===== src/rtl/record_mode_pkg.sv =====
// Shared widths, marker encoding and FSM states for the song recorder.
// Optional feature macro: REC_QUANTIZE_EN (rounds written durations to beats).
package record_mode_pkg;

  localparam int unsigned NOTE_W = 4;
  localparam int unsigned DUR_W  = 26;
  localparam int unsigned ADDR_W = 5;
  localparam int unsigned CNT_W  = ADDR_W + 1;

  localparam logic [NOTE_W-1:0] REST_NOTE = '0;
  localparam logic [NOTE_W-1:0] END_NOTE  = '0;
  localparam logic [DUR_W-1:0]  END_DUR   = '0;
  localparam logic [DUR_W-1:0]  DUR_MAX   = '1;

  typedef enum logic [2:0] {
    ST_IDLE,
    ST_ARMED,
    ST_CAPTURE,
    ST_WRITE,
    ST_TERM
  } state_t;

  function automatic logic [DUR_W-1:0] sat_inc(input logic [DUR_W-1:0] v);
    return (v == DUR_MAX) ? v : v + DUR_W'(1);
  endfunction

endpackage


===== src/rtl/record_mode_timer.sv =====
// Segment timer: saturating cycle counter with restart, plus optional beat quantiser.
// Optional feature macro: REC_QUANTIZE_EN selects the quantised duration output.
module segment_timer
  import record_mode_pkg::*;
`ifdef REC_QUANTIZE_EN
#(
  parameter int unsigned QUANT = 12_500_000
)
`endif
(
  input  logic             clk,
  input  logic             rst,
  input  logic             clear,
  input  logic             restart,
  input  logic             run,
  output logic [DUR_W-1:0] count,
  output logic [DUR_W-1:0] dur
);

  always_ff @(posedge clk) begin
    if (!rst) begin
      count <= '0;
    end else if (clear) begin
      count <= '0;
    end else if (restart) begin
      count <= DUR_W'(1);
    end else if (run) begin
      count <= sat_inc(count);
    end
  end

`ifdef REC_QUANTIZE_EN
  localparam logic [DUR_W-1:0] RES_LAST = DUR_W'(QUANT - 1);
  localparam logic [DUR_W-1:0] RES_HALF = DUR_W'((QUANT + 1) / 2);
  localparam logic [DUR_W-1:0] Q_STEP   = DUR_W'(QUANT);
  localparam int unsigned      PROD_W   = 2 * DUR_W + 1;

  logic [DUR_W-1:0]  beats;
  logic [DUR_W-1:0]  resid;
  logic [DUR_W:0]    rounded;
  logic [PROD_W-1:0] prod;

  // beats*QUANT + resid tracks count without a divider at write time
  always_ff @(posedge clk) begin
    if (!rst || clear) begin
      beats <= '0;
      resid <= '0;
    end else if (restart) begin
      if (QUANT == 1) begin
        beats <= DUR_W'(1);
        resid <= '0;
      end else begin
        beats <= '0;
        resid <= DUR_W'(1);
      end
    end else if (run) begin
      if (resid == RES_LAST) begin
        resid <= '0;
        beats <= sat_inc(beats);
      end else begin
        resid <= resid + DUR_W'(1);
      end
    end
  end

  always_comb begin
    rounded = {1'b0, beats} + (DUR_W + 1)'(resid >= RES_HALF);
    if (rounded == '0) begin
      rounded = (DUR_W + 1)'(1);
    end
    prod = PROD_W'(rounded) * PROD_W'(Q_STEP);
    dur  = (prod > PROD_W'(DUR_MAX)) ? DUR_MAX : prod[DUR_W-1:0];
  end
`else
  assign dur = count;
`endif

endmodule


===== src/rtl/record_mode.sv =====
// Keyboard take recorder: turns held-key segments into {note, duration} song memory writes.
// Optional feature macro: REC_QUANTIZE_EN (quantised durations via segment_timer).
module record_mode
  import record_mode_pkg::*;
#(
  parameter int unsigned DEPTH   = 32,
  parameter int unsigned MIN_DUR = 1_000_000,
  parameter int unsigned QUANT   = 12_500_000
) (
  input  logic              clk,
  input  logic              rst,
  input  logic              key_on,
  input  logic [NOTE_W-1:0] key,
  input  logic              rec_start,
  input  logic              rec_stop,
  output logic              mem_wr_en,
  output logic [ADDR_W-1:0] mem_wr_addr,
  output logic [NOTE_W-1:0] mem_wr_note,
  output logic [DUR_W-1:0]  mem_wr_dur,
  output logic              recording,
  output logic              full,
  output logic [CNT_W-1:0]  note_count
);

  localparam logic [ADDR_W-1:0] LAST_ADDR = ADDR_W'(DEPTH - 1);
  localparam logic [DUR_W-1:0]  MIN_CNT   = DUR_W'(MIN_DUR);

  state_t            state;
  state_t            next_state;
  logic [NOTE_W-1:0] cur;
  logic [NOTE_W-1:0] cur_q;
  logic              seg_end;
  logic              seg_long;
  logic              take_seg;
  logic              tmr_clear;
  logic              tmr_restart;
  logic              tmr_run;
  logic [DUR_W-1:0]  seg_cnt;
  logic [DUR_W-1:0]  seg_dur;
  logic [ADDR_W-1:0] addr_q;
  logic [ADDR_W-1:0] addr_inc;
  logic [CNT_W-1:0]  count_q;
  logic              full_q;
  logic              stop_pend;
  logic [NOTE_W-1:0] wr_note_q;
  logic [DUR_W-1:0]  wr_dur_q;

  assign cur      = key_on ? key : REST_NOTE;
  assign seg_end  = (cur != cur_q);
  assign seg_long = (seg_cnt >= MIN_CNT);
  assign addr_inc = addr_q + ADDR_W'(1);

  // A stop closes the running segment early: only a sounding one is kept, never a trailing rest
  assign take_seg = seg_long && (rec_stop ? (cur_q != REST_NOTE) : seg_end);

`ifdef REC_QUANTIZE_EN
  segment_timer #(.QUANT(QUANT)) u_timer (
`else
  segment_timer u_timer (
`endif
    .clk     (clk),
    .rst     (rst),
    .clear   (tmr_clear),
    .restart (tmr_restart),
    .run     (tmr_run),
    .count   (seg_cnt),
    .dur     (seg_dur)
  );

  always_ff @(posedge clk) begin
    if (!rst) begin
      state <= ST_IDLE;
    end else begin
      state <= next_state;
    end
  end

  always_comb begin
    next_state = state;
    case (state)
      ST_IDLE: begin
        if (rec_start) begin
          next_state = ST_ARMED;
        end
      end
      ST_ARMED: begin
        if (rec_stop) begin
          next_state = ST_TERM;
        end else if (key_on) begin
          next_state = ST_CAPTURE;
        end
      end
      ST_CAPTURE: begin
        if (take_seg) begin
          next_state = ST_WRITE;
        end else if (rec_stop) begin
          next_state = ST_TERM;
        end
      end
      ST_WRITE: begin
        if (addr_inc == LAST_ADDR || stop_pend || rec_stop) begin
          next_state = ST_TERM;
        end else begin
          next_state = ST_CAPTURE;
        end
      end
      ST_TERM: next_state = ST_IDLE;
      default: next_state = ST_IDLE;
    endcase
  end

  // The timer keeps running through WRITE so the segment that just began loses no cycles
  always_comb begin
    tmr_clear   = 1'b0;
    tmr_restart = 1'b0;
    tmr_run     = 1'b0;
    case (state)
      ST_ARMED: tmr_restart = key_on;
      ST_CAPTURE, ST_WRITE: begin
        tmr_run     = 1'b1;
        tmr_restart = seg_end;
      end
      default: tmr_clear = 1'b1;
    endcase
  end

  always_ff @(posedge clk) begin
    if (!rst) begin
      cur_q     <= REST_NOTE;
      addr_q    <= '0;
      count_q   <= '0;
      full_q    <= 1'b0;
      stop_pend <= 1'b0;
      wr_note_q <= '0;
      wr_dur_q  <= '0;
    end else begin
      cur_q <= cur;
      case (state)
        ST_IDLE: begin
          if (rec_start) begin
            addr_q    <= '0;
            count_q   <= '0;
            full_q    <= 1'b0;
            stop_pend <= 1'b0;
          end
        end
        ST_CAPTURE: begin
          if (take_seg) begin
            wr_note_q <= cur_q;
            wr_dur_q  <= seg_dur;
            stop_pend <= rec_stop;
          end
        end
        ST_WRITE: begin
          addr_q  <= addr_inc;
          count_q <= count_q + CNT_W'(1);
          if (addr_inc == LAST_ADDR) begin
            full_q <= 1'b1;
          end
        end
        default: ;
      endcase
    end
  end

  always_comb begin
    mem_wr_en   = 1'b0;
    mem_wr_addr = '0;
    mem_wr_note = END_NOTE;
    mem_wr_dur  = END_DUR;
    case (state)
      ST_WRITE: begin
        mem_wr_en   = 1'b1;
        mem_wr_addr = addr_q;
        mem_wr_note = wr_note_q;
        mem_wr_dur  = wr_dur_q;
      end
      ST_TERM: begin
        mem_wr_en   = 1'b1;
        mem_wr_addr = addr_q;
      end
      default: ;
    endcase
    recording = (state != ST_IDLE);
  end

  assign full       = full_q;
  assign note_count = count_q;

endmodule


===== config.mk =====
export PLATFORM = ihp-sg13g2
export DESIGN_NAME = record_mode
export DESIGN_NICKNAME = d
export VERILOG_FILES = /design/src/rtl/record_mode_pkg.sv /design/src/rtl/record_mode_timer.sv /design/src/rtl/record_mode.sv
export SDC_FILE = /design/constraint.sdc
export NUM_CORES = 1
export LEC_CHECK = 0
export BUFFER_PORTS_ARGS = -buffer_cell sg13g2_buf_4
export CAP_MARGIN = 20
export CORE_MARGIN = 17
export CORE_UTILIZATION = 53
export CTS_CLUSTER_SIZE = 5
export DETAILED_ROUTE_END_ITERATION = 8
export GPL_ROUTABILITY_DRIVEN = 0
export PLACE_DENSITY = 0.78
export SYNTH_ARGS = -nofsm -noshare
export SYNTH_HDL_FRONTEND = slang
export SYNTH_SLANG_ARGS = --single-unit

===== constraint.sdc =====
create_clock -name clk -period 1.4 [get_ports clk]
set_clock_uncertainty 0.1 [all_clocks]
set_input_delay 0.14 -clock clk [delete_from_list [all_inputs] [get_ports clk]]
set_output_delay 0.14 -clock clk [all_outputs]
set_load 0.03 [all_outputs]

===== ihp-sg13g2_excerpts/config.mk =====
# From ihp-sg13g2/config.mk (excerpt)
# The design's config.mk overrides what is set with ?=.
export DONT_USE_CELLS += \
sg13g2_lgcp_1 \
sg13g2_sighold \
sg13g2_slgcp_1 \
sg13g2_dfrbp_2
export CORE_MARGIN ?= 17.5
export PLACE_DENSITY ?= 0.65
export MIN_ROUTING_LAYER    ?= Metal2
export MAX_ROUTING_LAYER    ?= Metal5

===== ihp-sg13g2_excerpts/tech.lef =====
# From ihp-sg13g2/lef/sg13g2_tech.lef (excerpt)
LAYER Metal1
  TYPE ROUTING ;
  DIRECTION HORIZONTAL ;
  PITCH 0.42 ;
  WIDTH 0.16 ;
END Metal1
LAYER Metal2
  TYPE ROUTING ;
  DIRECTION VERTICAL ;
  PITCH 0.48 ;
  WIDTH 0.20 ;
END Metal2
LAYER Metal3
  TYPE ROUTING ;
  DIRECTION HORIZONTAL ;
  PITCH 0.42 ;
  WIDTH 0.20 ;
END Metal3
LAYER Metal4
  TYPE ROUTING ;
  DIRECTION VERTICAL ;
  PITCH 0.48 ;
  WIDTH 0.20 ;
END Metal4
LAYER Metal5
  TYPE ROUTING ;
  DIRECTION HORIZONTAL ;
  PITCH 0.42 ;
  WIDTH 0.20 ;
END Metal5
# From ihp-sg13g2/lef/sg13g2_stdcell.lef (excerpt)
SITE CoreSite
  CLASS CORE ;
  SIZE 0.48 BY 3.78 ;
END CoreSite

===== ihp-sg13g2_excerpts/setRC.tcl =====
# From ihp-sg13g2/setRC.tcl (excerpt)
# kohm/um and pF/um, for estimates until the routed wires are extracted.
set_layer_rc -layer Metal2 -resistance 2.53519E-03 -capacitance 1.69121E-04
set_layer_rc -layer Metal3 -resistance 1.54329E-03 -capacitance 1.82832E-04
set_layer_rc -layer Metal4 -resistance 6.31424E-04 -capacitance 1.66454E-04
set_layer_rc -layer Metal5 -resistance 6.84051E-04 -capacitance 8.57431E-05
set_wire_rc -signal -resistance 2.07259E-03 -capacitance 1.73072E-04
set_wire_rc -clock -resistance 2.48603E-03 -capacitance 1.44812E-04

===== ihp-sg13g2_excerpts/cells.lib =====
/* An excerpt, not the whole library; the values are those that the flow read. Cells: for some kinds
   of gate, the type with the most total area after synthesis of the first run. Some cells of the
   worst setup path after synthesis of the first run are included. Some of that path's arcs have
   their delay table, in full. The other tables are samples, cut to their first index points. Other
   cells, attributes and tables are omitted. */
/* ihp-sg13g2/lib/sg13g2_stdcell_typ_1p20V_25C.lib */
library (sg13g2_stdcell_typ_1p20V_25C) {
  delay_model : table_lookup;
  capacitive_load_unit (1,pf);
  leakage_power_unit : "1pW";
  time_unit : "1ns";
  voltage_unit : "1V";
  input_threshold_pct_fall : 50;
  input_threshold_pct_rise : 50;
  nom_temperature : 25;
  nom_voltage : 1.2;
  output_threshold_pct_fall : 50;
  output_threshold_pct_rise : 50;
  slew_lower_threshold_pct_fall : 20;
  slew_lower_threshold_pct_rise : 20;
  slew_upper_threshold_pct_fall : 80;
  slew_upper_threshold_pct_rise : 80;
  operating_conditions (sg13g2_stdcell_typ_1p20V_25C) {
    process : 1;
    temperature : 25;
    voltage : 1.2;
  }
  power_lut_template (POWER_7x7ds1) {
    variable_1 : input_transition_time;
    variable_2 : total_output_net_capacitance;
  }
  lu_table_template (TIMING_DELAY_7x7ds1) {
    variable_1 : input_net_transition;
    variable_2 : total_output_net_capacitance;
  }
  power_lut_template (passive_POWER_7x1ds1) {
    variable_1 : input_transition_time;
  }
  cell (sg13g2_and2_1) {
    area : 9.072;
    cell_leakage_power : 137.61;
    pin (X) {
      direction : "output";
      function : "(A*B)";
      internal_power () {
        related_pin : "B";
        rise_power (POWER_7x7ds1) {
          index_1 ("0.0186, 0.0966, 0.174");
          index_2 ("0.001, 0.0234");
          values ( \
            "0.00794628, 0.00835555", \
            "0.00769558, 0.00806195", \
            "0.00764991, 0.00795531" \
          );
        }
      }
    }
    pin (A) {
      direction : "input";
      capacitance : 0.00254256;
    }
    pin (B) {
      direction : "input";
      capacitance : 0.00253612;
    }
  }
  cell (sg13g2_and4_1) {
    area : 14.5152;
    pin (X) {
      direction : "output";
      function : "(A*B*C*D)";
      timing () {
        related_pin : "D";
        timing_sense : positive_unate;
        timing_type : combinational;
        cell_rise (TIMING_DELAY_7x7ds1) {
          index_1 ("0.0186, 0.0966, 0.174, 0.3294, 0.6408, 1.263, 2.5074");
          index_2 ("0.001, 0.0234, 0.039, 0.0648, 0.108, 0.18, 0.3");
          values ( \
            "0.139669, 0.222515, 0.268042, 0.340424, 0.460277, 0.659686, 0.992166", \
            "0.167619, 0.250848, 0.296248, 0.368772, 0.488779, 0.688332, 1.02136", \
            "0.188147, 0.272422, 0.317811, 0.390374, 0.51056, 0.710065, 1.04319", \
            "0.219707, 0.306693, 0.352879, 0.425586, 0.545731, 0.74549, 1.07782", \
            "0.266848, 0.358678, 0.406037, 0.478739, 0.599117, 0.799065, 1.13135", \
            "0.328531, 0.433812, 0.482444, 0.556144, 0.67682, 0.876498, 1.209", \
            "0.406744, 0.535035, 0.590055, 0.667628, 0.790693, 0.991839, 1.32368" \
          );
        }
      }
    }
    pin (A) {
      direction : "input";
      capacitance : 0.00236977;
    }
    pin (B) {
      direction : "input";
      capacitance : 0.00249579;
    }
    pin (C) {
      direction : "input";
      capacitance : 0.00249119;
    }
    pin (D) {
      direction : "input";
      capacitance : 0.00249915;
    }
  }
  cell (sg13g2_buf_2) {
    area : 9.072;
    pin (X) {
      direction : "output";
      function : "A";
      timing () {
        related_pin : "A";
        timing_sense : positive_unate;
        timing_type : combinational;
        cell_rise (TIMING_DELAY_7x7ds1) {
          index_1 ("0.0186, 0.0966, 0.174, 0.3294, 0.6408, 1.263, 2.5074");
          index_2 ("0.001, 0.0468, 0.078, 0.1296, 0.216, 0.36, 0.6");
          values ( \
            "0.0560683, 0.126202, 0.169967, 0.241918, 0.362315, 0.562233, 0.895548", \
            "0.0935084, 0.164723, 0.20844, 0.280341, 0.400506, 0.601202, 0.934418", \
            "0.117733, 0.190429, 0.234213, 0.306203, 0.42641, 0.626761, 0.960431", \
            "0.152792, 0.229717, 0.272788, 0.344359, 0.46425, 0.664215, 0.997503", \
            "0.200937, 0.287749, 0.330368, 0.401223, 0.520785, 0.719891, 1.05289", \
            "0.26609, 0.368462, 0.411913, 0.48229, 0.601108, 0.800279, 1.13212", \
            "0.354724, 0.48041, 0.528316, 0.600564, 0.719995, 0.917843, 1.24889" \
          );
        }
      }
    }
    pin (A) {
      direction : "input";
      capacitance : 0.00261926;
    }
  }
  cell (sg13g2_dfrbpq_1) {
    area : 48.9888;
    cell_leakage_power : 510.516;
    pin (Q) {
      direction : "output";
      function : "IQ";
      timing () {
        related_pin : "CLK";
        timing_sense : non_unate;
        timing_type : rising_edge;
        cell_rise (TIMING_DELAY_7x7ds1) {
          index_1 ("0.0186, 0.0966, 0.174, 0.3294, 0.6408, 1.263, 2.5074");
          index_2 ("0.001, 0.0234, 0.039, 0.0648, 0.108, 0.18, 0.3");
          values ( \
            "0.156312, 0.221556, 0.264872, 0.336742, 0.456284, 0.655461, 0.98727", \
            "0.193883, 0.259702, 0.303134, 0.374646, 0.494267, 0.693571, 1.02603", \
            "0.219552, 0.28525, 0.328671, 0.400172, 0.519756, 0.718981, 1.05283", \
            "0.258003, 0.323679, 0.367198, 0.438686, 0.558207, 0.75734, 1.0894", \
            "0.313349, 0.378983, 0.422406, 0.494019, 0.613563, 0.812697, 1.14462", \
            "0.389671, 0.455303, 0.498808, 0.570266, 0.689911, 0.889149, 1.22102", \
            "0.492522, 0.55849, 0.601935, 0.673454, 0.793027, 0.992345, 1.32417" \
          );
        }
      }
    }
    pin (CLK) {
      direction : "input";
      capacitance : 0.00276968;
      internal_power () {
        rise_power (passive_POWER_7x1ds1) {
          index_1 ("0.0186, 0.0966, 0.174");
          values ( \
            "0.0110468, 0.0106605, 0.0106869" \
          );
        }
      }
    }
    pin (D) {
      direction : "input";
      capacitance : 0.00141962;
    }
    pin (RESET_B) {
      direction : "input";
      capacitance : 0.00508666;
    }
    ff (IQ,IQN) {
      clear : "RESET_B'";
      clocked_on : "CLK";
      next_state : "D";
    }
  }
  cell (sg13g2_mux2_1) {
    area : 18.144;
    cell_leakage_power : 246.339;
    pin (X) {
      direction : "output";
      function : "(!S*A0)+(S*A1)";
    }
    pin (A0) {
      direction : "input";
      capacitance : 0.00278055;
    }
    pin (A1) {
      direction : "input";
      capacitance : 0.00288461;
    }
    pin (S) {
      direction : "input";
      capacitance : 0.00505031;
    }
  }
  cell (sg13g2_nor2_1) {
    area : 7.2576;
    cell_leakage_power : 82.9235;
    pin (Y) {
      direction : "output";
      function : "!(A+B)";
    }
    pin (A) {
      direction : "input";
      capacitance : 0.00304068;
    }
    pin (B) {
      direction : "input";
      capacitance : 0.00291906;
    }
  }
}

Word level (Yosys, flattened, before mapping)
Index checks and enable logic that the tools add are counted.
- register bits: 76
- latch bits: 0
- memory bits (writable): 0
- ROM bits: 0
- bits of input ports: 9
- output and inout bits: 44
- logic and storage cells: 78
- memories kept: 0
- add/subtract/negate cells: 3
- $mul: 0
- div/mod/pow operators: 0
- order comparisons: 1
- equality and inequality tests: 13
- shifts and indexed selects: 0
- muxes and demuxes: 27
- bitwise operators: 3
- reduce and logical (&&, ||, !) cells: 21
- operators with widths (cell ; count):
    $add A26 B1 Y26 const B ; 1
    $eq A26 B26 Y1 const B ; 1
    $ge A26 B20 Y1 const B ; 1
    $mux W26 ; 1
    $mux W3 ; 6
    $pmux W3 S4 ; 1
    $pmux W6 S2 ; 1
    $mux W5 ; 2
    $pmux W5 S2 ; 1
    $reduce_and A2 Y1 ; 5
    $mux W1 ; 9
    $reduce_and A3 Y1 ; 3
    $mux W4 ; 2
    $ne A2 B2 Y1 const B ; 4
    $add A6 B1 Y6 const B ; 1
    $eq A3 B2 Y1 const B ; 2
    $mux W6 ; 1
    $ne A3 B3 Y1 const B ; 2
    $pmux W1 S2 ; 3
    $reduce_bool A2 Y1 ; 3
    $reduce_or A3 Y1 ; 2
    $add A5 B1 Y5 const B ; 1
    $eq A5 B5 Y1 const B ; 1
    $ne A4 B4 Y1 ; 1
    other kinds (9) ; 13

Logic depth before layout (Yosys ltp)
Gate-level depths: netlist of the first run.
- depth after elaboration: 6
- depth in mapped cells: 10
- depth with buffers taken out: 6

Cells and area by module
A second synthesis of the first run with hierarchy kept.
- cells, all modules: 523
- area, all modules: 8213.6 µm²
- modules (own cells, without submodules) (module ; times used ; cells each ; area an instance (µm²) ; seq. area each (µm²)):
    record_mode ; 1 ; 336 ; 5285.2 ; 2449.4
    segment_timer ; 1 ; 187 ; 2928.4 ; 1273.7

Least setup slack after synthesis of the first run
Ideal clock, no wire load.
- path kind: register -> register
- from: reg u_timer.count[16]
- to: reg wr_dur_q[0]
- library setup time: 0.122 ns
- data arrival time: 1.293 ns
- slack: -0.114 ns
- cell stages (with the launch flop): 10
- period minus slack after synthesis: 1.514 ns
- cell sequence: dfrbpq_1 > and4_1 > o21ai_1 > a21o_1 > buf_2 > a221oi_1 > and2_1 > buf_2 > buf_2 > mux2_1
- word-level cells in the longest chain between the ends: 3
- ends and longest elaborated chain (element ; RTL line ; source):
    start: declaration ; record_mode_timer.sv:16 ; output logic [DUR_W-1:0] count,
    start signal: assignment ; record_mode_timer.sv:28 ; count <= sat_inc(count);
    $ge A26 B20 Y1 ; record_mode.sv:50 ; assign seg_long = (seg_cnt >= MIN_CNT);
    $logic_and A1 B1 Y1 ; record_mode.sv:54 ; assign take_seg = seg_long && (rec_stop ? (cur_q != REST_NOTE) : seg_end);
    $reduce_and A2 Y1 (no line) ; - ;
    end signal: assignment ; record_mode.sv:150 ; wr_dur_q <= seg_dur;
    end: declaration ; record_mode.sv:46 ; logic [DUR_W-1:0] wr_dur_q;
No other way between the ends.
A chain may end at the register's enable or synchronous reset.

Worst setup path after layout of the first run
- from: reg u_timer.count[18]
- to: reg wr_dur_q[25]
Same word-level chain as after synthesis.

Cells and area after synthesis of the first run, for the excerpt's cell types
- instances and area (library cell ; count ; total area (µm²)):
    dfrbpq_1 ; 76 ; 3723.1
    and2_1 ; 111 ; 1007.0
    mux2_1 ; 36 ; 653.2
    nor2_1 ; 33 ; 239.5
    and4_1 ; 6 ; 87.1
    buf_2 ; 7 ; 63.5
    other types (27) ; 218 ; 2099.2
    total ; 487 ; 7872.6

Slew, load and delay along the worst setup path after synthesis of the first run
Ideal clock, no wire load.
- path kind: register -> register
- clock arrival at the launching flip-flop: 0.0000 ns
- arc by arc (library cell ; arc ; edge in and out ; input slew (ns) ; fanout ; output load (pF) ; arc delay (ns) ; arrival at the output (ns)):
    dfrbpq_1 ; CLK to Q ; rise to rise ; 0.0000 ; 6 ; 0.0195 ; 0.2011 ; 0.2011
    and4_1 ; D to X ; rise to rise ; 0.0882 ; 2 ; 0.0062 ; 0.1840 ; 0.3851
    o21ai_1 ; B1 to Y ; rise to fall ; 0.0516 ; 1 ; 0.0026 ; 0.0465 ; 0.4316
    a21o_1 ; B1 to X ; fall to fall ; 0.0430 ; 1 ; 0.0026 ; 0.1048 ; 0.5364
    buf_2 ; A to X ; fall to fall ; 0.0266 ; 5 ; 0.0149 ; 0.0834 ; 0.6199
    a221oi_1 ; A2 to Y ; fall to rise ; 0.0360 ; 2 ; 0.0055 ; 0.1653 ; 0.7852
    and2_1 ; A to X ; rise to rise ; 0.1374 ; 1 ; 0.0027 ; 0.1148 ; 0.9000
    buf_2 ; A to X ; rise to rise ; 0.0293 ; 3 ; 0.0104 ; 0.0756 ; 0.9756
    buf_2 ; A to X ; rise to rise ; 0.0336 ; 10 ; 0.0510 ; 0.1394 ; 1.1150
    mux2_1 ; S to X ; rise to fall ; 0.1126 ; 1 ; 0.0014 ; 0.1776 ; 1.2927
- data arrival time: 1.2927 ns
- data required time: 1.1784 ns
- slack: -0.1144 ns

==> metrics.log, run 1 <==
[metrics] total clock buffers created by CTS: 17
[metrics] IR Drop Worst-Case VDD: 7.77 mV
[metrics] max cap viols: 0
[metrics] fraction of the yosys area taken by sequential cells: 47.3%
[metrics] dominant cell type by count on the critical path: sg13g2_buf_8
[metrics] warning count from the yosys run: 1
[metrics] horizontal extent of the die: 156 um
[metrics] syn avg cell area: 16.2 um^2
[metrics] Worst Setup Path Type: flip-flop to flip-flop
[metrics] Fill cells: 521
[metrics] standard cell with the maximum stage delay on the critical path: sg13g2_dfrbpq_2
[metrics] simple-gate area share of the yosys netlist: 30.6%
[metrics] Final Max Slew Viols: 0
[metrics] Initial DRT Pass Iterations: 5
[metrics] number of DRC markers in iteration 0: 260
[metrics] Metal3 track demand over resource in global routing: 11.9%
[metrics] drt drc: 0
[metrics] clock root cell: sg13g2_buf_4
[metrics] Metal3 routed WL: 5.89 mm
[metrics] Max-Slew Margin vs Limit: 92.4%
[metrics] CP startpoint: u_timer.count[18]
[metrics] ratio of cells with drive above 1 in the final layout: 20.0%
[metrics] I/O pin total: 53
[metrics] reg2reg path depth: 9
[metrics] area leader, netlist: sg13g2_dfrbpq_1
[metrics] fraction of the mapped netlist area in compound gates: 5.32%
[metrics] initial antenna violation count: 0
[metrics] mux share of post-synthesis cell area: 8.30%
[metrics] Die Area: 24300 um^2
[metrics] R2R Path End: wr_dur_q[25]
[metrics] count of input and output buffers: 52
[metrics] worst hold path class: input pin to flip-flop
[metrics] count of state elements after synthesis: 76
[metrics] CTS tree: done
[metrics] via count: 4040
[metrics] starting utilization of the core area: 55.3%
[metrics] CTS Buffer Depth: 2
[metrics] top-area cell type share of the netlist area: 47.3%
[metrics] busiest metal layer after global routing: Metal2
[metrics] Critical Path Stages: 9
[metrics] core area: 14200 um^2
[metrics] Via-to-Cell Ratio: 5.49
[metrics] maximum fanout count along the critical path: 5
[metrics] minimum clock period: 1.54 ns
[metrics] final worst slack: -0.137 ns
[metrics] DRT antenna net count: 0
[metrics] capture point of the critical path: wr_dur_q[25]
[metrics] Setup TNS: -6.53 ns
[metrics] Distinct cells, synth: 33
[metrics] tap cell count: 0
[metrics] vertical extent of the die: 156 um
[metrics] Startpoint Class: flip-flop
[metrics] post-detailed-placement cell area: 9570 um^2
[metrics] Antenna diodes: 0
[metrics] status: finished with violations
[metrics] xor and xnor fraction of the mapped netlist area: 3.69%
[metrics] Leakage Power: 296 nW
[metrics] total Metal4 wirelength after detailed routing: 1.22 mm
[metrics] pin count of the biggest net entering global routing: 17
[metrics] startpoint of the worst-slack reg-to-reg timing path: u_timer.count[18]
[metrics] Wirelength per Cell: 22.3 um
[metrics] # H-tree levels: 4
[metrics] worst path required time: 1.51 ns
[metrics] synth cell count leaders: sg13g2_and2_1, sg13g2_dfrbpq_1, sg13g2_mux2_1
[metrics] wire length of the first global-routing pass: 24.8 mm
[metrics] Finish-stage setup viols: 78
[metrics] Tcrit/Tclk final: 110%
[metrics] category of cells accounting for the largest share of critical-path delay: compound AO/OA/AOI/OAI gates
[metrics] overall track demand over capacity in global routing: 8.84%
[metrics] power density over cell area: 421 nW/um^2
[metrics] Post-Syn Instances: 487
[metrics] mapped cell area: 7870 um^2
[metrics] clock slew at reported path FFs: 0.03 ns
[metrics] RSZ-0062 raised after global routing: yes
[metrics] final non-filler cell area: 11300 um^2
[metrics] wire length the detailed router placed on Metal2: 9.31 mm
[metrics] number of sinks driven by the clock tree: 76
[metrics] largest family of logic cells by synthesized area: simple AND/OR/NAND/NOR gates
[metrics] Metal4 demand-to-capacity share in global routing: 0.356%
[metrics] worst skew pair latency: 0.33 ns
[metrics] top-count cell post-synth: sg13g2_and2_1
[metrics] HPWL after detailed placement: 11.0 mm
[metrics] most instantiated flip-flop cell in the synthesis netlist: sg13g2_dfrbpq_1
[metrics] pins over their fanout limit: 1
[metrics] failing checks: max-fanout violations, negative setup slack
[metrics] ordered list of cells on the worst path: and4_1 > o21ai_1 > a21o_1 > a221oi_1 > buf_1 > and2_2 > buf_8 > buf_8 > mux2_1
[metrics] Buffers & Inverters on Critical Path: 3
[metrics] vias in the first global route: 3875
[metrics] capturing element type of the critical path: flip-flop
[metrics] pin slew with the least headroom to its limit: 0.191 ns
[metrics] Final Hold Violating Endpoints: 0
[metrics] Worst R2R Setup Slack: -0.14 ns
[metrics] f_max: 0.651 GHz
[metrics] wire length reported by the detailed router: 16.4 mm
[metrics] Metal2 Usage GRT: 24.5%
[metrics] biggest area contributors in the synthesized netlist: sg13g2_dfrbpq_1, sg13g2_and2_1, sg13g2_mux2_1, sg13g2_nor2_1, sg13g2_buf_1
[metrics] peak per-stage delay on the critical path: 0.20 ns
[metrics] std cell rows: 31
[metrics] Worst Path Arrival: 1.65 ns
[metrics] fin nets: 732
[metrics] area growth from synthesis to layout: 43.3%
[metrics] GRT overflow: 0
==> routing by layer <==
layer,part of all wire (%),vias to the layer above
Metal5,0,-
Metal2,57,1764
Metal1,-,2096
Metal4,7.4,0
Metal3,36,180
==> sequential cells by signal, summed over array words and instances (netlist names) <==
register / cells
state: 3
addr_q: 5
stop_pend: 1
cur_q: 4
wr_dur_q: 26
wr_note_q: 4
note_count: 6
full: 1
u_timer.count: 26
==> power breakdown <==
group	total (mW)	switching, mW	internal, mW
Clock	1.55	0.594	0.957
Sequential	2.96	0.00661	2.95
Combinational	0.240	0.142	0.0976
Total	4.75	0.743	4.01
==> kinds of logic after synthesis <==
| family | count (synthesis) |
|---|---|
| XOR/XNOR | 20 |
| other | 1 |
| AO/OA/AOI/OAI | 42 |
| flip-flops | 76 |
| multiplexers | 36 |
| buffers and inverters | 50 |
| AND/OR/NAND/NOR | 262 |
==> through the flow <==
stage	total power, mW	setup WS, ns	hold slack, ns	cells	utilization [%]
after global placement	3.17	-0.0431	0.179	659	67.3
after floorplan	3.11	-0.0164	0.127	562	-
after global routing	4.91	-0.207	0.0935	736	79.3
final	4.75	-0.137	0.108	736	79.3
after detailed placement	3.17	-0.118	0.187	659	67.3
after CTS	4.74	-0.0996	0.0771	714	75.1
==> area by class of cell <==
type	instances	area, um^2	area share [%]
Sequential cell	76	3730	33.1
Clock buffer	28	472	4.18
Tie cell	76	552	4.89
Inverter	10	54.4	0.482
Clock inverter	4	21.8	0.193
Multi-Input combinational cell	360	3880	34.4
Timing Repair Buffer	182	2570	22.8
==> worst reg2reg max path, stage delays in order, from the launching register on <==
cell and delay (ns):
sg13g2_dfrbpq_2 0.20, sg13g2_and4_1 0.18, sg13g2_o21ai_1 0.06, sg13g2_a21o_1 0.12, sg13g2_a221oi_1 0.17, sg13g2_buf_1 0.11
sg13g2_and2_2 0.14, sg13g2_buf_8 0.10, sg13g2_buf_8 0.07, sg13g2_mux2_1 0.17
==> repair_timing <==
| item | 4_1_cts | 5_1_grt |
|---|---|---|
| resized for setup | 54 | 64 |
| setup buffers | 16 | 29 |
| endpoints found under the setup margin | 78 | 99 |
| hold endpoints to repair | 11 | 0 |
| hold buffers | 7 | 0 |
| pin swaps | 17 | 30 |
==> worst min path at each step <==
stage | startpoint | end | slack [ns] | cells after the start
final | key_on | u_timer.count[0] | 0.11 | 4
after global routing | key_on | u_timer.count[0] | 0.09 | 4
after CTS | key_on | u_timer.count[0] | 0.08 | 4
after detailed placement | full | full | 0.19 | 2
after global placement | full | full | 0.18 | 2
after floorplan | key[0] | cur_q[0] | 0.13 | 1
==> cells in the final DEF (no fill, tap or decap), types with 7 or more instances in the layout <==
cell type               n
sg13g2_buf_2           13
sg13g2_nor2b_1         10
sg13g2_mux2_1          36
sg13g2_xor2_1          14
sg13g2_buf_1           96
sg13g2_dfrbpq_1        71
sg13g2_inv_1           14
sg13g2_dlygate4sd3_1    7
sg13g2_buf_8           72
sg13g2_nor2_1          28
sg13g2_o21ai_1         17
sg13g2_and2_1         107
sg13g2_tiehi           76
sg13g2_a21oi_1         13
sg13g2_nand3_1         24
sg13g2_nand2_1         20
sg13g2_buf_4           19
sg13g2_nand4_1         14
No activity file was read; power rests on OpenSTA's default activity.
==> run 2: changes to the inputs <==
CORE_UTILIZATION = 59   (was 53)
CTS_CLUSTER_DIAMETER = 60   (was unset)
CTS_CLUSTER_SIZE = 4   (was 5)
PLACE_DENSITY = 0.82   (was 0.78)
clock period = 1.7 ns   (was 1.4 ns; I/O delays follow)
==> run 2 against run 1 <==
The flow finishes with violations (max-fanout violations). Register-to-register slack improved by 0.24 ns. Sequential power fell by 18%. Die area fell by 8.0%. Core utilization fell by 4.5 points. Wire length fell by 17%.
==> metrics.log, run 2 (same netlist as run 1, synthesis figures left out) <==
[metrics] IR Drop Worst-Case VDD: 4.29 mV (-45%)
[metrics] Max-Slew Margin vs Limit: 88.8% (-3.6 points)
[metrics] ratio of cells with drive above 1 in the final layout: 13.5% (-6.4 points)
[metrics] f_max: 0.625 GHz (-3.9%)
[metrics] HPWL after detailed placement: 10.3 mm (-6.4%)
[metrics] minimum clock period: 1.60 ns (+0.0632 ns)
[metrics] maximum fanout count along the critical path: 7 (+2)
[metrics] starting utilization of the core area: 60.3% (+4.9 points)
[metrics] horizontal extent of the die: 150 um (-4.1%)
[metrics] number of sinks driven by the clock tree: 76 (unchanged)
[metrics] Final Core Density: 74.8% (-4.5 points)
[metrics] pin count of the biggest net entering global routing: 17 (unchanged)
[metrics] power density over cell area: 386 nW/um^2 (-8.3%)
[metrics] Cell Count Post-Placement: 617 (-6.4%)
[metrics] status: finished with violations
[metrics] clock slew at reported path FFs: 0.03 ns (about the same)
[metrics] Wirelength per Cell: 20.8 um (-6.5%)
[metrics] commonest cells after routing, fill and taps aside: sg13g2_and2_1, sg13g2_dfrbpq_1, sg13g2_tiehi
[metrics] # H-tree levels: 4 (unchanged)
[metrics] Initial DRT Pass Iterations: 4 (-1)
[metrics] via count: 3600 (-11%)
[metrics] pins over their fanout limit: 1 (unchanged)
[metrics] Final Non-Filler Cells: 650 (-12%)
[metrics] Setup TNS: 0 ns (+6.53 ns)
[metrics] vias in the first global route: 3658 (-5.6%)
[metrics] Tcrit/Tclk final: 94.1% (-16 points)
[metrics] area growth from synthesis to layout: 24.2%
[metrics] Die Area: 22400 um^2 (-8.0%)
[metrics] Worst Path Arrival: 1.72 ns (+0.07 ns)
[metrics] CTS Buffer Depth: 2 (unchanged)
[metrics] Worst Setup Path Type: flip-flop to flip-flop
[metrics] GRT overflow: 0 (unchanged)
[metrics] core area: 13100 um^2 (-8.2%)
[metrics] Via-to-Cell Ratio: 5.54 (+0.90%)
[metrics] worst path required time: 1.82 ns (+0.31 ns)
[metrics] vertical extent of the die: 150 um (-4.1%)
[metrics] overall track demand over capacity in global routing: 8.58% (-0.25 points)
[metrics] Finish-stage setup viols: 0 (-100%)
[metrics] CTS tree: done
[metrics] number of DRC markers in iteration 0: 287 (+10%)
[metrics] wire length of the first global-routing pass: 22.1 mm (-11%)
[metrics] Final Max Slew Viols: 0 (unchanged)
[metrics] total power draw: 3.77 mW (-21%)
[metrics] capturing element type of the critical path: flip-flop
[metrics] Antenna diodes: 0 (unchanged)
[metrics] pin slew with the least headroom to its limit: 0.281 ns (+0.0896 ns)
[metrics] Leakage Power: 269 nW (-8.9%)
[metrics] std cell rows: 30 (-3.2%)
[metrics] max cap viols: 0 (unchanged)
[metrics] tap cell count: 0 (unchanged)
[metrics] Fill cells: 573 (+10%)
[metrics] worst skew pair latency: 0.33 ns (about the same)
[metrics] leading cell type in the layout, fill and taps excluded: sg13g2_and2_1
[metrics] Startpoint Class: flip-flop
[metrics] DRT antenna net count: 0 (unchanged)
[metrics] initial antenna violation count: 0 (unchanged)
[metrics] failing checks: max-fanout violations
[metrics] drt drc: 0 (unchanged)
[metrics] worst hold path class: input pin to flip-flop
[metrics] fin nets: 657 (-10%)
[metrics] clock root cell: sg13g2_buf_4
[metrics] total clock buffers created by CTS: 17 (unchanged)
[metrics] Final Hold Violating Endpoints: 0 (unchanged)
[metrics] wire length reported by the detailed router: 13.6 mm (-17%)
[metrics] count of input and output buffers: 52 (unchanged)
[metrics] I/O pin total: 53 (unchanged)
## run 2: cell types whose count changed in the layout (fill, tap and decap cells not counted), sizes merged
cell,delta
buf,-86
## run 2: report_power, final
part	internal [mW]	total (mW)	switching [mW]
Combinational	0.0576	0.158	0.101
Sequential	2.43	2.44	0.00844
Clock	0.716	1.18	0.460
## run 2: critical path: stages, from the launching register on
cell and delay (ns):
sg13g2_dfrbpq_1 0.23, sg13g2_and4_1 0.17, sg13g2_o21ai_1 0.05, sg13g2_a21o_1 0.17, sg13g2_a221oi_1 0.21, sg13g2_and2_2 0.21
sg13g2_buf_2 0.16, sg13g2_mux2_1 0.18
## run 2: stage by stage
stage / setup WS (ns) / instance area (um^2) / hold slack, ns
4_1_cts: 0.0118 / 9730 / 0.0733
2_1_floorplan: 0.186 / 8420 / 0.157
5_1_grt: -0.00394 / 9770 / 0.0902
6_report: 0.0996 / 9770 / 0.0945
3_3_place_gp: 0.108 / 9180 / 0.191
3_5_place_dp: 0.0723 / 9180 / 0.190
## run 2: worst paths after layout
path / from / endpoint / slack (ns) / cells after the start
worst max-delay path: u_timer.count[18] / wr_dur_q[21] / 0.1 / 7
worst min register to register: full / full / 0.19 / 2
worst max register to register: u_timer.count[18] / wr_dur_q[21] / 0.1 / 7
worst min-delay path: key_on / u_timer.count[0] / 0.09 / 4
## run 2: cell type report
type	count	area [um^2]	share of cell area, %
timing repair buffer	107	1240	12.7
multi-input combinational	360	3780	38.7
clock inverter	4	21.8	0.223
tie	76	552	5.64
clock buffer	17	392	4.01
sequential	76	3720	38.1
inverter	10	56.2	0.575
## run 2: timing repair
item	in CTS	in global routing
endpoints found under the setup margin	26	58
hold buffers	7	0
pin swaps	1	2
gates resized for setup	3	5
setup buffers	1	4
endpoints found under the hold margin	8	0
## run 2: layer usage
layer	vias up	routed length, um	GRT usage [%]
Metal5	-	7	0
Metal4	3	554	0.390
Metal3	99	5700	12.6
Metal2	1569	7290	22.5
Metal1	1929	-	-
==> run 3: changes to the inputs <==
BUFFER_PORTS_ARGS = unset   (was -buffer_cell sg13g2_buf_4)
CORE_UTILIZATION = 60   (was 59)
DONT_BUFFER_PORTS = 1   (was unset)
PLACE_DENSITY = 0.79   (was 0.82)
==> run 3 against run 2 <==
The run still ends with max-fanout violations unresolved. Worst setup slack worse by 0.026 ns. Worst hold slack got worse by 0.033 ns. Global-route usage increased by 0.16 points. Combinational power about the same. Maximum frequency shrank 1.6%. Critical endpoint is now wr_note_q[0]. First-iteration DRC count fell by 14%.
==> metrics.log, run 3 (same netlist as run 1, synthesis figures left out) <==
[metrics] category of cells accounting for the largest share of critical-path delay: compound AO/OA/AOI/OAI gates
[metrics] wire length reported by the detailed router: 14.1 mm (+4.3%)
[metrics] GRT overflow: 0 (unchanged)
[metrics] tap cell count: 0 (unchanged)
[metrics] wire length of the first global-routing pass: 22.0 mm (-0.39%)
[metrics] worst hold path class: input pin to flip-flop
[metrics] wire length the detailed router placed on Metal2: 7.68 mm (+5.3%)
[metrics] Cell Count Post-Placement: 556 (-9.9%)
[metrics] total internal power: 3.21 mW (about the same)
[metrics] Buffers & Inverters on Critical Path: 2 (+1)
[metrics] clock slew at reported path FFs: 0.03 ns (about the same)
[metrics] Initial DRT Pass Iterations: 4 (unchanged)
[metrics] Final Max Slew Viols: 0 (unchanged)
[metrics] Fill cells: 576 (+0.52%)
[metrics] worst hold slack across all endpoints: 0.0614 ns (-0.0331 ns)
[metrics] power share of the combinational group: 4.2% (about the same)
[metrics] area of all sequential standard cells: 3720 um^2 (about the same)
[metrics] Startpoint Class: flip-flop
[metrics] initial antenna violation count: 0 (unchanged)
[metrics] area growth from synthesis to layout: 19.4%
[metrics] status: finished with violations
[metrics] ratio of cells with drive above 1 in the final layout: 10.9% (-2.6 points)
[metrics] Leakage Power: 249 nW (-7.7%)
[metrics] I/O pin total: 53 (unchanged)
[metrics] relative contribution of the clock network to total power: 31.2% (about the same)
[metrics] overall track demand over capacity in global routing: 8.75% (+0.16 points)
[metrics] capturing element type of the critical path: flip-flop
[metrics] f_max: 0.615 GHz (-1.6%)
[metrics] Tcrit/Tclk final: 95.6% (+1.5 points)
[metrics] Worst Setup Path Type: flip-flop to flip-flop
[metrics] HPWL after detailed placement: 9.64 mm (-6.1%)
[metrics] power density over cell area: 401 nW/um^2 (+3.9%)
[metrics] pin slew with the least headroom to its limit: 0.320 ns (+0.0396 ns)
[metrics] final non-filler cell area: 9400 um^2 (-3.8%)
[metrics] commonest cells after routing, fill and taps aside: sg13g2_and2_1, sg13g2_tiehi, sg13g2_dfrbpq_1
[metrics] failing checks: max-fanout violations
[metrics] core area: 12500 um^2 (-4.1%)
[metrics] total clock buffers created by CTS: 17 (unchanged)
[metrics] CTS tree: done
[metrics] Final Hold Violating Endpoints: 0 (unchanged)
[metrics] std cell rows: 29 (-3.3%)
[metrics] clock root cell: sg13g2_buf_4
[metrics] starting utilization of the core area: 62.9% (+2.6 points)
[metrics] maximum fanout count along the critical path: 8 (+1)
[metrics] Die Area: 22100 um^2 (-1.3%)
[metrics] Antenna diodes: 0 (unchanged)
[metrics] DRT antenna net count: 0 (unchanged)
[metrics] net switching power: 0.565 mW (-0.83%)
[metrics] fin nets: 620 (-5.6%)
[metrics] leading cell type in the layout, fill and taps excluded: sg13g2_and2_1
[metrics] CTS Buffer Depth: 2 (unchanged)
[metrics] total Metal4 wirelength after detailed routing: 543 um (-2.0%)
[metrics] post-detailed-placement cell area: 8410 um^2 (-8.4%)
[metrics] Sw Ratio: 15.0% (-0.12 points)
[metrics] number of sinks driven by the clock tree: 76 (unchanged)
[metrics] ordered list of cells on the worst path: and4_1 > o21ai_1 > a21o_2 > a221oi_1 > and2_2 > buf_8 > buf_2 > mux2_1
[metrics] pin count of the biggest net entering global routing: 62 (+45)
[metrics] peak per-stage delay on the critical path: 0.22 ns (about the same)
[metrics] # H-tree levels: 4 (unchanged)
[metrics] standard cell with the maximum stage delay on the critical path: sg13g2_dfrbpq_1
[metrics] via count: 3463 (-3.8%)
[metrics] count of input and output buffers: 0 (-100%)
[metrics] minimum clock period: 1.63 ns (+0.0256 ns)
[metrics] pins over their fanout limit: 1 (unchanged)
[metrics] number of DRC markers in iteration 0: 247 (-14%)
[metrics] vertical extent of the die: 149 um (-0.65%)
[metrics] IR Drop Worst-Case VDD: 5.80 mV (+35%)
[metrics] vias in the first global route: 3552 (-2.9%)
[metrics] Metal3 routed WL: 5.89 mm (+3.4%)
[metrics] max cap viols: 0 (unchanged)
[metrics] area occupied by multi-input gates: 3830 um^2 (+1.3%)
[metrics] Sequential Power Share: 64.7% (about the same)
[metrics] horizontal extent of the die: 149 um (-0.65%)
[metrics] Finish-stage setup viols: 0 (unchanged)
[metrics] Worst Path Arrival: 1.74 ns (+0.02 ns)
[metrics] Wirelength per Cell: 23.1 um (+11%)
[metrics] worst path required time: 1.81 ns (about the same)
[metrics] worst skew pair latency: 0.33 ns (about the same)
[metrics] drt drc: 0 (unchanged)
[metrics] Max-Slew Margin vs Limit: 87.2% (-1.6 points)
[metrics] Final Core Density: 75.1% (+0.26 points)
[metrics] Final Non-Filler Cells: 613 (-5.7%)
[metrics] Via-to-Cell Ratio: 5.65 (+2.0%)
[run 3: cell types whose count changed in the layout (fill, tap and decap cells not counted), moves of 2 or more]
cell,previous run,this run
sg13g2_buf_2,7,10
sg13g2_nor2b_2,0,2
sg13g2_dlygate4sd3_1,7,24
sg13g2_nor2_1,32,30
sg13g2_and2_1,110,91
sg13g2_nor2_2,1,3
sg13g2_buf_8,16,20
sg13g2_nor2b_1,15,13
sg13g2_buf_1,39,30
sg13g2_and2_2,1,20
sg13g2_buf_4,55,3
[run 3: routing by layer]
layer   part of all wire, %  up-vias  GRT usage [%]
Metal5                 0.19        -              0
Metal4                  3.8        2          0.333
Metal3                   42       82           12.9
Metal2                   54     1520           22.9
Metal1                    -     1859              -
[run 3: repair_timing]
action | 4_1_cts | 5_1_grt
setup buffers | 1 | 1
hold buffers | 24 | 0
pin swaps | 2 | 4
endpoints found under the setup margin | 17 | 60
endpoints found under the hold margin | 51 | 0
resized for setup | 9 | 29
[run 3: path summary, 6_finish.rpt]
path,from,end,slack [ns],depth (start not counted)
hold / removal,rst,u_timer.count[0],0.06,6
hold reg to reg,u_timer.count[7],u_timer.count[7],0.22,2
setup / recovery,u_timer.count[19],wr_note_q[0],0.07,8
setup reg to reg,u_timer.count[19],wr_note_q[0],0.07,8
[run 3: layout make-up]
cell class,count,share of cell area (%)
clock buffer,17,4.17
clock inverter,4,0.232
inverter,10,0.579
multi-input combinational,360,40.8
sequential,76,39.6
tie,76,5.87
timing repair buffer,70,8.76
[run 3: stage by stage]
step	total power [mW]	TNS, ns	setup WS (ns)
global placement	2.56	0	0.124
finish	3.77	0	0.0741
global route	3.88	-0.00271	-0.00271
detailed placement	2.57	0	0.0117
floorplan	2.56	0	0.186
CTS	3.78	0	0.000201
[run 3: power by group through the flow]
| stage | clock [mW] | combinational (mW) | sequential (mW) |
|---|---|---|---|
| 5_1_grt | 1.27 | 0.175 | 2.44 |
| 3_3_place_gp | 0 | 0.102 | 2.46 |
| 6_report | 1.18 | 0.157 | 2.44 |
| 2_1_floorplan | 0 | 0.100 | 2.46 |
| 3_5_place_dp | 0 | 0.103 | 2.46 |
| 4_1_cts | 1.20 | 0.141 | 2.44 |
[run 3: worst register-to-register path: cells and delay by family (launching register included)]
family	cells	stage delay, ns
flip-flops	1	0.22
buffers and inverters	2	0.21
AND/OR/NAND/NOR	2	0.36
multiplexers	1	0.18
AO/OA/AOI/OAI	3	0.44
